### src/rtl/seq6_monitor.sv
// rtl/seq6_monitor.sv - tracks a 6-state JK counter sequence, counts cycles, flags faults
// Outputs are registered and reflect the cnt_in sampled at the same edge.
module seq6_monitor (
  input  logic       clk,
  input  logic       clear,
  input  logic [2:0] cnt_in,
  input  logic       err_clr,
  output logic [2:0] pos,
  output logic       pos_valid,
  output logic       wrap_pulse,
  output logic [7:0] cycles,
  output logic       err,
  output logic [1:0] err_code
);

  typedef enum logic [1:0] {
    ST_ACQUIRE = 2'd0,
    ST_LOCKED  = 2'd1,
    ST_FAULT   = 2'd2
  } state_t;

  state_t     r_state;
  logic [2:0] r_prev;
  logic [2:0] r_pos;
  logic       r_pos_valid;
  logic       r_wrap_pulse;
  logic [7:0] r_cycles;
  logic       r_err;
  logic [1:0] r_err_code;

  logic       w_legal;
  logic [2:0] w_idx;
  logic [2:0] w_succ;
  logic       w_wrap;

  always_comb begin
    w_legal = 1'b1;
    w_idx   = 3'd0;
    case (cnt_in)
      3'b000:  w_idx = 3'd0;
      3'b010:  w_idx = 3'd1;
      3'b011:  w_idx = 3'd2;
      3'b110:  w_idx = 3'd3;
      3'b101:  w_idx = 3'd4;
      3'b001:  w_idx = 3'd5;
      default: w_legal = 1'b0;
    endcase
  end

  // prev is always a legal code while LOCKED, so the default arm only covers 001->000
  always_comb begin
    case (r_prev)
      3'b000:  w_succ = 3'b010;
      3'b010:  w_succ = 3'b011;
      3'b011:  w_succ = 3'b110;
      3'b110:  w_succ = 3'b101;
      3'b101:  w_succ = 3'b001;
      default: w_succ = 3'b000;
    endcase
  end

  assign w_wrap = (r_prev == 3'b001) && (cnt_in == 3'b000);

  always_ff @(posedge clk or negedge clear) begin
    if (!clear) begin
      r_state      <= ST_ACQUIRE;
      r_prev       <= 3'b000;
      r_pos        <= 3'd0;
      r_pos_valid  <= 1'b0;
      r_wrap_pulse <= 1'b0;
      r_cycles     <= 8'd0;
      r_err        <= 1'b0;
      r_err_code   <= 2'b00;
    end else begin
      r_prev       <= cnt_in;
      r_wrap_pulse <= 1'b0;
      case (r_state)
        ST_ACQUIRE: begin
          if (!w_legal) begin
            r_state     <= ST_FAULT;
            r_err       <= 1'b1;
            r_err_code  <= 2'b10;
            r_pos_valid <= 1'b0;
          end else if (cnt_in == 3'b000) begin
            r_state     <= ST_LOCKED;
            r_pos       <= 3'd0;
            r_pos_valid <= 1'b1;
          end else begin
            r_pos_valid <= 1'b0;
          end
        end
        ST_LOCKED: begin
          if (!w_legal) begin
            r_state     <= ST_FAULT;
            r_err       <= 1'b1;
            r_err_code  <= 2'b10;
            r_pos_valid <= 1'b0;
          end else if (cnt_in == w_succ) begin
            r_pos       <= w_idx;
            r_pos_valid <= 1'b1;
            if (w_wrap) begin
              r_wrap_pulse <= 1'b1;
              if (r_cycles != 8'hff) r_cycles <= r_cycles + 8'd1;
            end
          end else begin
            r_state     <= ST_FAULT;
            r_err       <= 1'b1;
            r_err_code  <= 2'b01;
            r_pos_valid <= 1'b0;
          end
        end
        ST_FAULT: begin
          r_pos_valid <= 1'b0;
          if (err_clr) begin
            r_state    <= ST_ACQUIRE;
            r_err      <= 1'b0;
            r_err_code <= 2'b00;
          end
        end
        default: begin
          r_state     <= ST_ACQUIRE;
          r_pos_valid <= 1'b0;
        end
      endcase
    end
  end

  assign pos        = r_pos;
  assign pos_valid  = r_pos_valid;
  assign wrap_pulse = r_wrap_pulse;
  assign cycles     = r_cycles;
  assign err        = r_err;
  assign err_code   = r_err_code;

endmodule

### config.mk
export PLATFORM = asap7
export DESIGN_NAME = seq6_monitor
export DESIGN_NICKNAME = d
export VERILOG_FILES = /design/src/rtl/seq6_monitor.sv
export SDC_FILE = /design/constraint.sdc
export NUM_CORES = 1
export LEC_CHECK = 0
export ABC_AREA = 1
export ABC_CLOCK_PERIOD_IN_PS = 300
export BUFFER_PORTS_ARGS = -buffer_cell BUFx4_ASAP7_75t_R
export CORE_MARGIN = 1.2
export CORE_UTILIZATION = 60
export CORNER = BC
export DETAILED_ROUTE_END_ITERATION = 8
export PLACE_DENSITY = 0.93
export SYNTH_ARGS = -nofsm -noshare
export SYNTH_HDL_FRONTEND = slang
export SYNTH_SLANG_ARGS = --single-unit
### constraint.sdc
# times in ps, capacitances in fF
create_clock -name clk -period 300 [get_ports clk]
set_clock_uncertainty 15 [all_clocks]
set_input_delay 15 -clock clk [delete_from_list [all_inputs] [get_ports clk]]
set_output_delay 15 -clock clk [all_outputs]
set_load 2 [all_outputs]
==> results of run 1 <==
placed cells by master, fill, tap and decap left out, drive strengths merged:
cell / n
BUF: 38
INV: 31
NAND2: 23
DFFASRHQN: 21
TIEHI: 21
OAI21: 20
NOR2: 9
XOR2: 8
AND3: 6
AOI21: 5
OR4: 2
AND2: 1
NAND3: 1
AO21: 1
XNOR2: 1
OA21: 1
OA211: 1
critical path, delay by kind of cell (launching register included):
| kind | cells | cell delay, ps |
|---|---|---|
| compound gates | 1 | 48 |
| flops | 1 | 59 |
| simple gates | 3 | 61 |
| xor+xnor | 1 | 38 |
power groups by stage:
stage	logic, mW	registers [mW]	clock network [mW]
floorplan	0.0568	0.0959	0
global placement	0.0780	0.0977	0
detailed placement	0.0789	0.0980	0
CTS	0.0828	0.0956	0.0700
global route	0.0869	0.0962	0.0732
finish	0.0820	0.0955	0.0694
metal layers:
layer  global-route usage  share of wire  up-vias  wire length (µm)
M4                 0.0196          0.079       14                23
M2                  0.130           0.35      660               103
M1                      -              -      497                 -
M5                 0.0209          0.038        0                11
M7                      0              0        -                 0
M6                      0              0        0                 0
M3                  0.140           0.52       55               153
layout make-up:
class                           instances  share of cell area
Clock buffer                            4              0.0190
Inverter                               31              0.0657
Multi-Input combinational cell         79               0.362
Sequential cell                        21               0.335
Tap cell                               40              0.0491
Tie cell                               21              0.0387
Timing Repair Buffer                   34               0.130
metrics by stage:
stage	worst slack (ps)	cell area, µm²	power (mW)	hold WS (ps)
finish	66.2	23.7	0.247	5.38
global route	60.1	23.7	0.256	4.77
CTS	67.3	23.7	0.248	5.03
detailed placement	69.6	22.3	0.177	9.00
global placement	73.7	22.3	0.176	8.80
floorplan	99.0	19.6	0.153	-16.9
logic make-up (layout without fill, tap and decap cells):
| kind of cell | Yosys count | in the layout | synth area share |
|---|---|---|---|
| simple gates | 42 | 42 | 0.209 |
| buf+inv | 35 | 69 | 0.112 |
| other cells | 1 | 21 | 0.00234 |
| xor+xnor | 9 | 9 | 0.0781 |
| compound gates | 28 | 28 | 0.173 |
| flops | 21 | 21 | 0.426 |
worst paths after layout:
kind                                             from                     to
worst max register to register  cycles[0]$_DFFE_PN0P_  cycles[0]$_DFFE_PN0P_
max in group asynchronous                       clear  cycles[6]$_DFFE_PN0P_
min in group asynchronous                       clear    r_prev[2]$_DFF_PN0_
worst min register to register     pos[1]$_DFFE_PN0P_     pos[1]$_DFFE_PN0P_
worst min-delay path                        cnt_in[0]    r_prev[0]$_DFF_PN0_
worst max-delay path            cycles[0]$_DFFE_PN0P_  cycles[0]$_DFFE_PN0P_
timing repair:
item	CTS	global route
endpoints found under the hold margin	27	0
setup endpoints to repair	0	0
resized for setup	0	0
hold buffers	13	0
registers in the layout, indices dropped and copies added, names as in the netlist:
signal / flops
cycles: 8
pos: 3
r_prev: 3
err_code: 2
r_state: 2
err: 1
pos_valid: 1
wrap_pulse: 1
==> metrics, run 1 <==
global-route wire length before repair=518 µm; Critical Path AT=244 ps; critical path launch point type=register; Ant. Diodes=0; Int Pwr=159 µW; maximum vdd drop=0.00679 V; min Tclk post-route=234 ps; H-tree Lvls=1; Net Sw Frac=0.357; IO Pins=22; CTS sink count=21; width of the die=7.98 µm; Initial Util=0.628; fin nets=197; vias per std cell=5.33; Post-Layout Cell Count=230; I/O Buffers=21; remaining antenna violation count=0; pwr/cell area=10400 nW/µm²; Hold/Removal Path Class=input port to register; # rows=20; critical path's slowest cell=DFFASRHQNx1; Global Route Usage Sum=0.0639; final setup vio count=0; hold-critical path depth=4; CP max stage delay=59 ps; max-slew violations=0; Post-Synthesis Cells=136; Switch Pwr=88.2 µW; Worst Reg-to-Reg Cells=5; Skew-Pair Late Insertion Delay=35 ps; Ys Warns=1; share of cells above drive strength 1=0.316; WP data required=310 ps; Sequential Power Share=0.387; CTS Buf Count=3; DRC viols=0; Inst Count DP=213; Netlist Area Pre-Place=18.7 µm²; Congestion Overflow GR=0; Reg clk slew, reported paths=27 ps; clk root buf=BUFx2; CTS tree=done; Area contributors post-synth=DFFASRHQNx1, OAI21x1, NAND2x1; MaxCap Viol Count=0; synthesis-to-finish area growth=27.1%; Fillers=133; multi-input logic area=8.59 µm²; WL/cell=1.27 µm; register area share after synthesis=0.426; Pleak=12.3 nW; Logic pwr share=0.332; Die H=7.98 µm; crit end category=register; R2R Setup Slk=66 ps; crit path kind=register to register; final core utilization=0.798; Worst-Margin Slew=101 ps; Seq. cell area=7.96 µm²; Synth Flop Type=DFFASRHQNx1; synthesized area per cell=0.137 µm²; CP Cell Sequence=NOR2x1 -> NAND2x1 -> OR4x2 -> OAI21x1 -> XOR2x2; TritonRoute pass-1 iters=2; final hold vios=0; Post-DP HPWL=236 µm; status=finished, final reports clean; post-synth cell types=24; largest net degree at the start of global routing=22; top-area cell type share of the netlist area=0.426; asr flop ratio synth=1.00; fmax=4280 MHz; Vias=1226; Slew HR=0.683; Commonest cells post-synth=INVx1, NAND2x1, DFFASRHQNx1, OAI21x1; core area=29.7 µm²; #FFs+latches synth=21; setup TNS=0 ps; overall routed net length=292 µm; Yosys top cell by area=DFFASRHQNx1; crit share post-route=0.779; final estimated routing congestion in global placement=0.496; Clock Path Buffers=2; RSZ-0062 raised after global routing=no; Post-CTS Setup Inserts=0; vias in the first global route=1224; full die area=63.7 µm²; Max FO, Critical Path=13; detailed router's first-iteration violation count=26; clock share of power=0.281
Power figures use the tool's default switching activity.
==> run 2, diff against run 1 <==
--- a/config.mk
+++ b/config.mk
@@ -6,13 +6,13 @@
 export NUM_CORES = 1
 export LEC_CHECK = 0
 export ABC_AREA = 1
-export ABC_CLOCK_PERIOD_IN_PS = 300
+export ABC_CLOCK_PERIOD_IN_PS = 196
 export BUFFER_PORTS_ARGS = -buffer_cell BUFx4_ASAP7_75t_R
 export CORE_MARGIN = 1.2
-export CORE_UTILIZATION = 60
+export CORE_UTILIZATION = 51
 export CORNER = BC
 export DETAILED_ROUTE_END_ITERATION = 8
-export PLACE_DENSITY = 0.93
+export PLACE_DENSITY = 0.85
 export SYNTH_ARGS = -nofsm -noshare
 export SYNTH_HDL_FRONTEND = slang
 export SYNTH_SLANG_ARGS = --single-unit
==> constraint.sdc (replaced) <==
# times in ps, capacitances in fF
create_clock -name clk -period 196 [get_ports clk]
set_clock_uncertainty 15 [all_clocks]
set_input_delay 9.8 -clock clk [delete_from_list [all_inputs] [get_ports clk]]
set_output_delay 9.8 -clock clk [all_outputs]
set_load 2 [all_outputs]
==> run 2 against run 1 <==
Net effect:
- the run now ends with negative setup slack unresolved
- power up 62%
- clock power rose by 51%
- fmax increased by 17%
- hold slack worse by 3.3 ps
- highest routed layer unchanged
- critical endpoint is now err_code[1]$_DFFE_PN0P_
- final cell count up 10%
- critical path depth up 4
- global-route usage rose by 0.052 points
- largest cell class unchanged
- die area increased by 12%
==> metrics, run 2 (same netlist as run 1, synthesis figures left out) <==
status=complete, but fails checks; failing checks=negative setup slack; Ant. Diodes=0 (unchanged); remaining antenna violation count=0 (unchanged); maximum vdd drop=0.00414 V (-39%); Pwr Total=400 µW (+62%); Skew-Pair Late Insertion Delay=35 ps (about the same); crit end category=register; Hold/Removal Path Class=input port to register; Finished Cell Area=26.3 µm² (+11%); TritonRoute pass-1 iters=4 (+2); synthesis-to-finish area growth=41.0%; # rows=21 (+5.0%); delay-heaviest family, CP=flip-flops; final estimated routing congestion in global placement=0.494 (-0.42%); vias per std cell=5.26 (-1.4%); critical path launch point type=register; commonest non-fill, non-tap cell in the layout=INVx1; WL/cell=1.29 µm (+1.8%); CP Cell Sequence=BUFx6f -> AND2x4 -> OAI21x1 -> NAND2x1 -> NAND2x1 -> OAI21x1 -> BUFx6f -> OAI21x1 -> NAND2x1; worst reg2reg endpoint=err_code[1]$_DFFE_PN0P_; Buffers & Inverters on Critical Path=2 (+2); final core utilization=0.775 (-0.0233); most frequent cells in the layout=INVx1, DFFASRHQNx1, TIEHIx1, BUFx4, OAI21x1; WP data required=203 ps (-107 ps); IO Pins=22 (unchanged); R2R Setup Slk=-4 ps (-71 ps); Max FO, Critical Path=4 (-9); Worst Reg-to-Reg Cells=9 (+4); max-slew violations=0 (unchanged); min Tclk post-route=200 ps (-33.3 ps); Initial Util=0.550 (-0.0784); Worst R2R Start=r_prev[0]$_DFF_PN0_; Final WS setup=-4.46 ps (-70.7 ps); Max Used Layer=M5; crit path kind=register to register; clk root buf=BUFx2; share of cells above drive strength 1=0.422 (+0.106); CP max stage delay=56 ps (-3 ps); Fillers=159 (+20%); hold-critical path depth=6 (+2); Placed Instance Area=24.1 µm² (+8.1%); Pleak=15.6 nW (+27%); Worst-Margin Slew=68.9 ps (-32.5 ps); Global Route Usage Sum=0.0645 (+0.000515); overall routed net length=327 µm (+12%); Clock Path Buffers=2 (unchanged); I/O Buffers=21 (unchanged); vias in the first global route=1386 (+13%); CTS Buf Count=3 (unchanged); Congestion Overflow GR=0 (unchanged); Die H=8.45 µm (+5.9%); Vias=1330 (+8.5%); max FFs per register=8 (unchanged); final hold vios=0 (unchanged); Reg clk slew, reported paths=26 ps (about the same); largest net degree at the start of global routing=22 (unchanged); critical path's slowest cell=DFFASRHQNx1; Post-DP HPWL=259 µm (+9.7%); RSZ-0062 raised after global routing=yes; Hold EP=r_state[1]$_DFFE_PN0P_; full die area=71.4 µm² (+12%); fmax=4990 MHz (+17%); DR WL M4=24 µm (+4.3%); DR WL M3=185 µm (+21%); fin nets=218 (+11%); global-route wire length before repair=576 µm (+11%); CTS sink count=21 (unchanged); Critical Path AT=208 ps (-36 ps); M2 WL=105 µm (+1.9%); DRC viols=0 (unchanged); MaxCap Viol Count=0 (unchanged); CTS tree=done; pwr/cell area=15200 nW/µm² (+46%); core area=34.0 µm² (+14%); detailed router's first-iteration violation count=16 (-38%); Hold Path Origin=err_clr; crit share post-route=1.02 (+0.244); Slew HR=0.785 (+0.101); final setup vio count=5 (+5); H-tree Lvls=1 (unchanged); width of the die=8.45 µm (+5.9%)
-- run 2: cell type report --
cell class,count,area (µm²),share of cell area
Tap cell,42,1.22,0.0465
Multi-Input combinational cell,79,9.01,0.342
Tie cell,21,0.919,0.0349
Inverter,31,1.59,0.0604
Clock buffer,4,0.452,0.0172
Sequential cell,21,7.96,0.302
Timing Repair Buffer,55,5.18,0.197
-- run 2: power breakdown --
| group | total, mW | leakage, nW | internal (mW) | switching, mW |
|---|---|---|---|---|
| clock network | 0.105 | 0.359 | 0.0553 | 0.0499 |
| registers | 0.141 | 2.24 | 0.133 | 0.00865 |
| logic | 0.153 | 13.0 | 0.0709 | 0.0825 |
-- run 2: worst max path at each step --
stage / startpoint / cells past startpoint / endpoint / slack [ps]
global placement: r_prev[0]$_DFF_PN0_ / 9 / err$_DFFE_PN0P_ / 1
global route: r_prev[0]$_DFF_PN0_ / 9 / err_code[0]$_DFFE_PN0P_ / -12
detailed placement: r_prev[0]$_DFF_PN0_ / 9 / err$_DFFE_PN0P_ / -0.4
CTS: r_prev[0]$_DFF_PN0_ / 9 / err_code[0]$_DFFE_PN0P_ / -4
finish: r_prev[0]$_DFF_PN0_ / 9 / err_code[1]$_DFFE_PN0P_ / -4
floorplan: r_prev[0]$_DFF_PN0_ / 7 / cycles[1]$_DFFE_PN0P_ / -4
-- run 2: what timing repair did --
item	4_1_cts	5_1_grt
setup buffers	2	1
cloned	0	1
endpoints found under the hold margin	29	2
endpoints found under the setup margin	8	12
hold buffers	14	2
resized for setup	2	6
pin swaps	7	4
-- run 2: stage by stage --
step	setup WS, ps	hold WS [ps]	setup TNS, ps	instances
floorplan	-4.46	-22.1	-32.7	156
global placement	1.13	3.71	0	229
detailed placement	-0.444	3.09	-0.671	229
CTS	-3.51	0.554	-7.19	249
global route	-12.3	2.58	-69.7	253
finish	-4.46	2.07	-14.4	253
-- run 2: worst min-delay path, stage by stage --
cell     delay, ps
BUFx2           10
BUFx4           16
INVx1            5
AND3x1          11
INVx1            8
NAND2x1          7
-- run 2: metal layers --
metal,up-vias,global-route usage
M5,0,0.0224
M3,60,0.150
M2,716,0.117
M7,-,0
M6,0,0
M4,15,0.0239
M1,539,-
==> run 3, diff against run 2 <==
--- a/config.mk
+++ b/config.mk
@@ -8,11 +8,12 @@
 export ABC_AREA = 1
 export ABC_CLOCK_PERIOD_IN_PS = 196
 export BUFFER_PORTS_ARGS = -buffer_cell BUFx4_ASAP7_75t_R
+export CORE_ASPECT_RATIO = 1.2
 export CORE_MARGIN = 1.2
-export CORE_UTILIZATION = 51
+export CORE_UTILIZATION = 30
 export CORNER = BC
 export DETAILED_ROUTE_END_ITERATION = 8
-export PLACE_DENSITY = 0.85
+export PLACE_DENSITY = 0.59
 export SYNTH_ARGS = -nofsm -noshare
 export SYNTH_HDL_FRONTEND = slang
 export SYNTH_SLANG_ARGS = --single-unit
==> constraint.sdc (replaced) <==
# times in ps, capacitances in fF
create_clock -name clk -period 196 [get_ports clk]
set_clock_uncertainty 15 [all_clocks]
set_input_delay 9.8 -clock clk [delete_from_list [all_inputs] [get_ports clk]]
set_output_delay 9.8 -clock clk [all_outputs]
set_load 10 [all_outputs]
==> run 3 against run 2 <==
Net effect:
- the run still ends with negative setup slack unresolved
- clock power barely moved
- fmax rose by 1.5%
- hold slack got worse by 1.0 ps
- clock-buffer cell count did not move
- first-iteration DRC count fell by 31%
- flip-flop and latch count did not move
- core utilization fell by 33 points
- die area rose by 48%
- routed wire length fell by 6.7%
- sequential share of layout area rose by 0.10 points
- via count fell by 4.1%
- critical path type unchanged
- largest power group unchanged
- highest routed layer unchanged
==> metrics, run 3 (same netlist as run 1, synthesis figures left out) <==
Reg clk slew, reported paths=28 ps (about the same); Critical Path AT=205 ps (-3 ps); maximum vdd drop=0.00408 V (-1.3%); Skew-Pair Late Insertion Delay=35 ps (about the same); Worst Reg-to-Reg Cells=9 (unchanged); Die H=11.0 µm (+31%); clk root buf=BUFx2; critical path launch point type=register; detailed router's first-iteration violation count=11 (-5); Global Route Usage Sum=0.0383 (-0.0262); Post-DP HPWL=246 µm (-4.9%); full die area=106 µm² (+48%); pwr/cell area=16700 nW/µm² (+9.7%); core area=59.7 µm² (+76%); final setup vio count=6 (+1); Hold/Removal Path Class=input port to register; CTS sink count=21 (unchanged); Worst R2R Start=r_prev[0]$_DFF_PN0_; WP data required=203 ps (about the same); TritonRoute pass-1 iters=2 (-2); Buffers & Inverters on Critical Path=2 (unchanged); synthesis-to-finish area growth=40.5%; Vias=1276 (-4.1%); Worst-Margin Slew=69.8 ps (+0.869 ps); Final WS setup=-1.54 ps (+2.93 ps); vias per std cell=4.76 (-9.4%); DRC viols=0 (unchanged); most frequent cells in the layout=INVx1, DFFASRHQNx1, TIEHIx1, BUFx4; min Tclk post-route=198 ps (-2.93 ps); CP Cell Sequence=BUFx6f -> AND2x2 -> OAI21x1 -> NAND2x1 -> NAND2x1 -> OAI21x1 -> BUFx3 -> OAI21x1 -> NAND2x1; DP Worst Slack=-0.562 ps (-0.118 ps); CTS Buf Count=3 (unchanged); WL/cell=1.14 µm (-12%); CTS tree=done; RSZ-0062 raised after global routing=yes; Placed Instance Area=24.5 µm² (+1.4%); failing checks=negative setup slack; Pwr Total=437 µW (+9.3%); Clock Path Buffers=2 (unchanged); crit path kind=register to register; R2R Setup Slk=-2 ps (+3 ps); fmax=5060 MHz (+1.5%); largest net degree at the start of global routing=22 (unchanged); max FFs per register=8 (unchanged); crit end category=register; crit share post-route=1.01 (-0.0149); final estimated routing congestion in global placement=0.515 (+4.1%); MaxCap Viol Count=0 (unchanged); hold-critical path depth=4 (-2); CP max stage delay=56 ps (about the same); # rows=31 (+48%); Pleak=14.6 nW (-6.0%); share of cells above drive strength 1=0.398 (-0.0237); overall routed net length=305 µm (-6.7%); Initial Util=0.313 (-0.236); Post-Layout Cell Count=268 (+5.9%); remaining antenna violation count=0 (unchanged); max-slew violations=0 (unchanged); H-tree Lvls=1 (unchanged); Congestion Overflow GR=0 (unchanged); Max FO, Critical Path=4 (unchanged); Inst Count DP=249 (+8.7%); global-route wire length before repair=531 µm (-7.8%); critical path's slowest cell=DFFASRHQNx1; fin nets=213 (-2.3%); vias in the first global route=1284 (-7.4%); Finished Cell Area=26.2 µm² (-0.33%); width of the die=9.60 µm (+14%); I/O Buffers=21 (unchanged); Slew HR=0.782 (-0.00272); worst reg2reg endpoint=err_code[1]$_DFFE_PN0P_; IO Pins=22 (unchanged); Hold Path Origin=cnt_in[2]; Ant. Diodes=0 (unchanged); final hold vios=0 (unchanged); delay-heaviest family, CP=flip-flops; status=complete, but fails checks; Hold EP=r_prev[2]$_DFF_PN0_
[run 3: changes by cell type in the layout (fill, tap and decap cells not counted), moves of 2 or more]
cell / change
BUFx3: -2
INVx3: +3
NAND2x1: +3
BUFx2: -2
NAND2x2: -3
[run 3: worst reg2reg max path, stage delays in order, from the launching register on]
cell and delay (ps):
DFFASRHQNx1 56, BUFx6f 19, AND2x2 15, OAI21x1 8, NAND2x1 9, NAND2x1 13
OAI21x1 15, BUFx3 18, OAI21x1 8, NAND2x1 8
[run 3: worst max-delay path by stage]
stage	start	end	slack, ps	depth (start not counted)
floorplan	r_prev[0]$_DFF_PN0_	err$_DFFE_PN0P_	-5	9
global placement	r_prev[0]$_DFF_PN0_	err_code[0]$_DFFE_PN0P_	0.3	9
detailed placement	r_prev[0]$_DFF_PN0_	err_code[0]$_DFFE_PN0P_	-0.6	9
CTS	r_prev[0]$_DFF_PN0_	err_code[0]$_DFFE_PN0P_	-2	9
global route	r_prev[0]$_DFF_PN0_	err_code[1]$_DFFE_PN0P_	-9	9
finish	r_prev[0]$_DFF_PN0_	err_code[1]$_DFFE_PN0P_	-2	9
[run 3: report_power, final]
group	internal, mW	leakage [nW]	switching, mW
clock network	0.0554	0.359	0.0513
logic	0.0693	12.0	0.119
registers	0.133	2.24	0.00911
total	0.258	14.6	0.180
[run 3: repair_timing]
item,in CTS,in global routing
cloned,0,1
hold buffers,14,0
gates resized for setup,2,3
setup buffers,0,0
endpoints found under the hold margin,29,0
setup endpoints to repair,6,13
pin swaps,5,3
[run 3: cell type report]
cell class,instances,area (µm²)
fillers,344,33.4
repair buffers,50,4.71
inverters,31,1.62
multi-input cells,79,8.78
flip-flops and latches,21,7.96
clock buffers,4,0.452
tie cells,21,0.919
well taps,62,1.81
[run 3: per-layer routing]
layer  GRT usage  routed length, µm
M3        0.0834                162
M5        0.0118                  8
M2        0.0783                113
M7             0                  0
M6             0                  0
M4        0.0114                 21
[run 3: per-stage QoR]
step	utilization	TNS, ps	hold slack [ps]
floorplan	-	-32.3	-22.1
global placement	0.411	0	3.62
detailed placement	0.411	-1.06	3.58
CTS	0.437	-7.66	0.207
global route	0.440	-72.7	0.0507
finish	0.440	-6.55	1.06
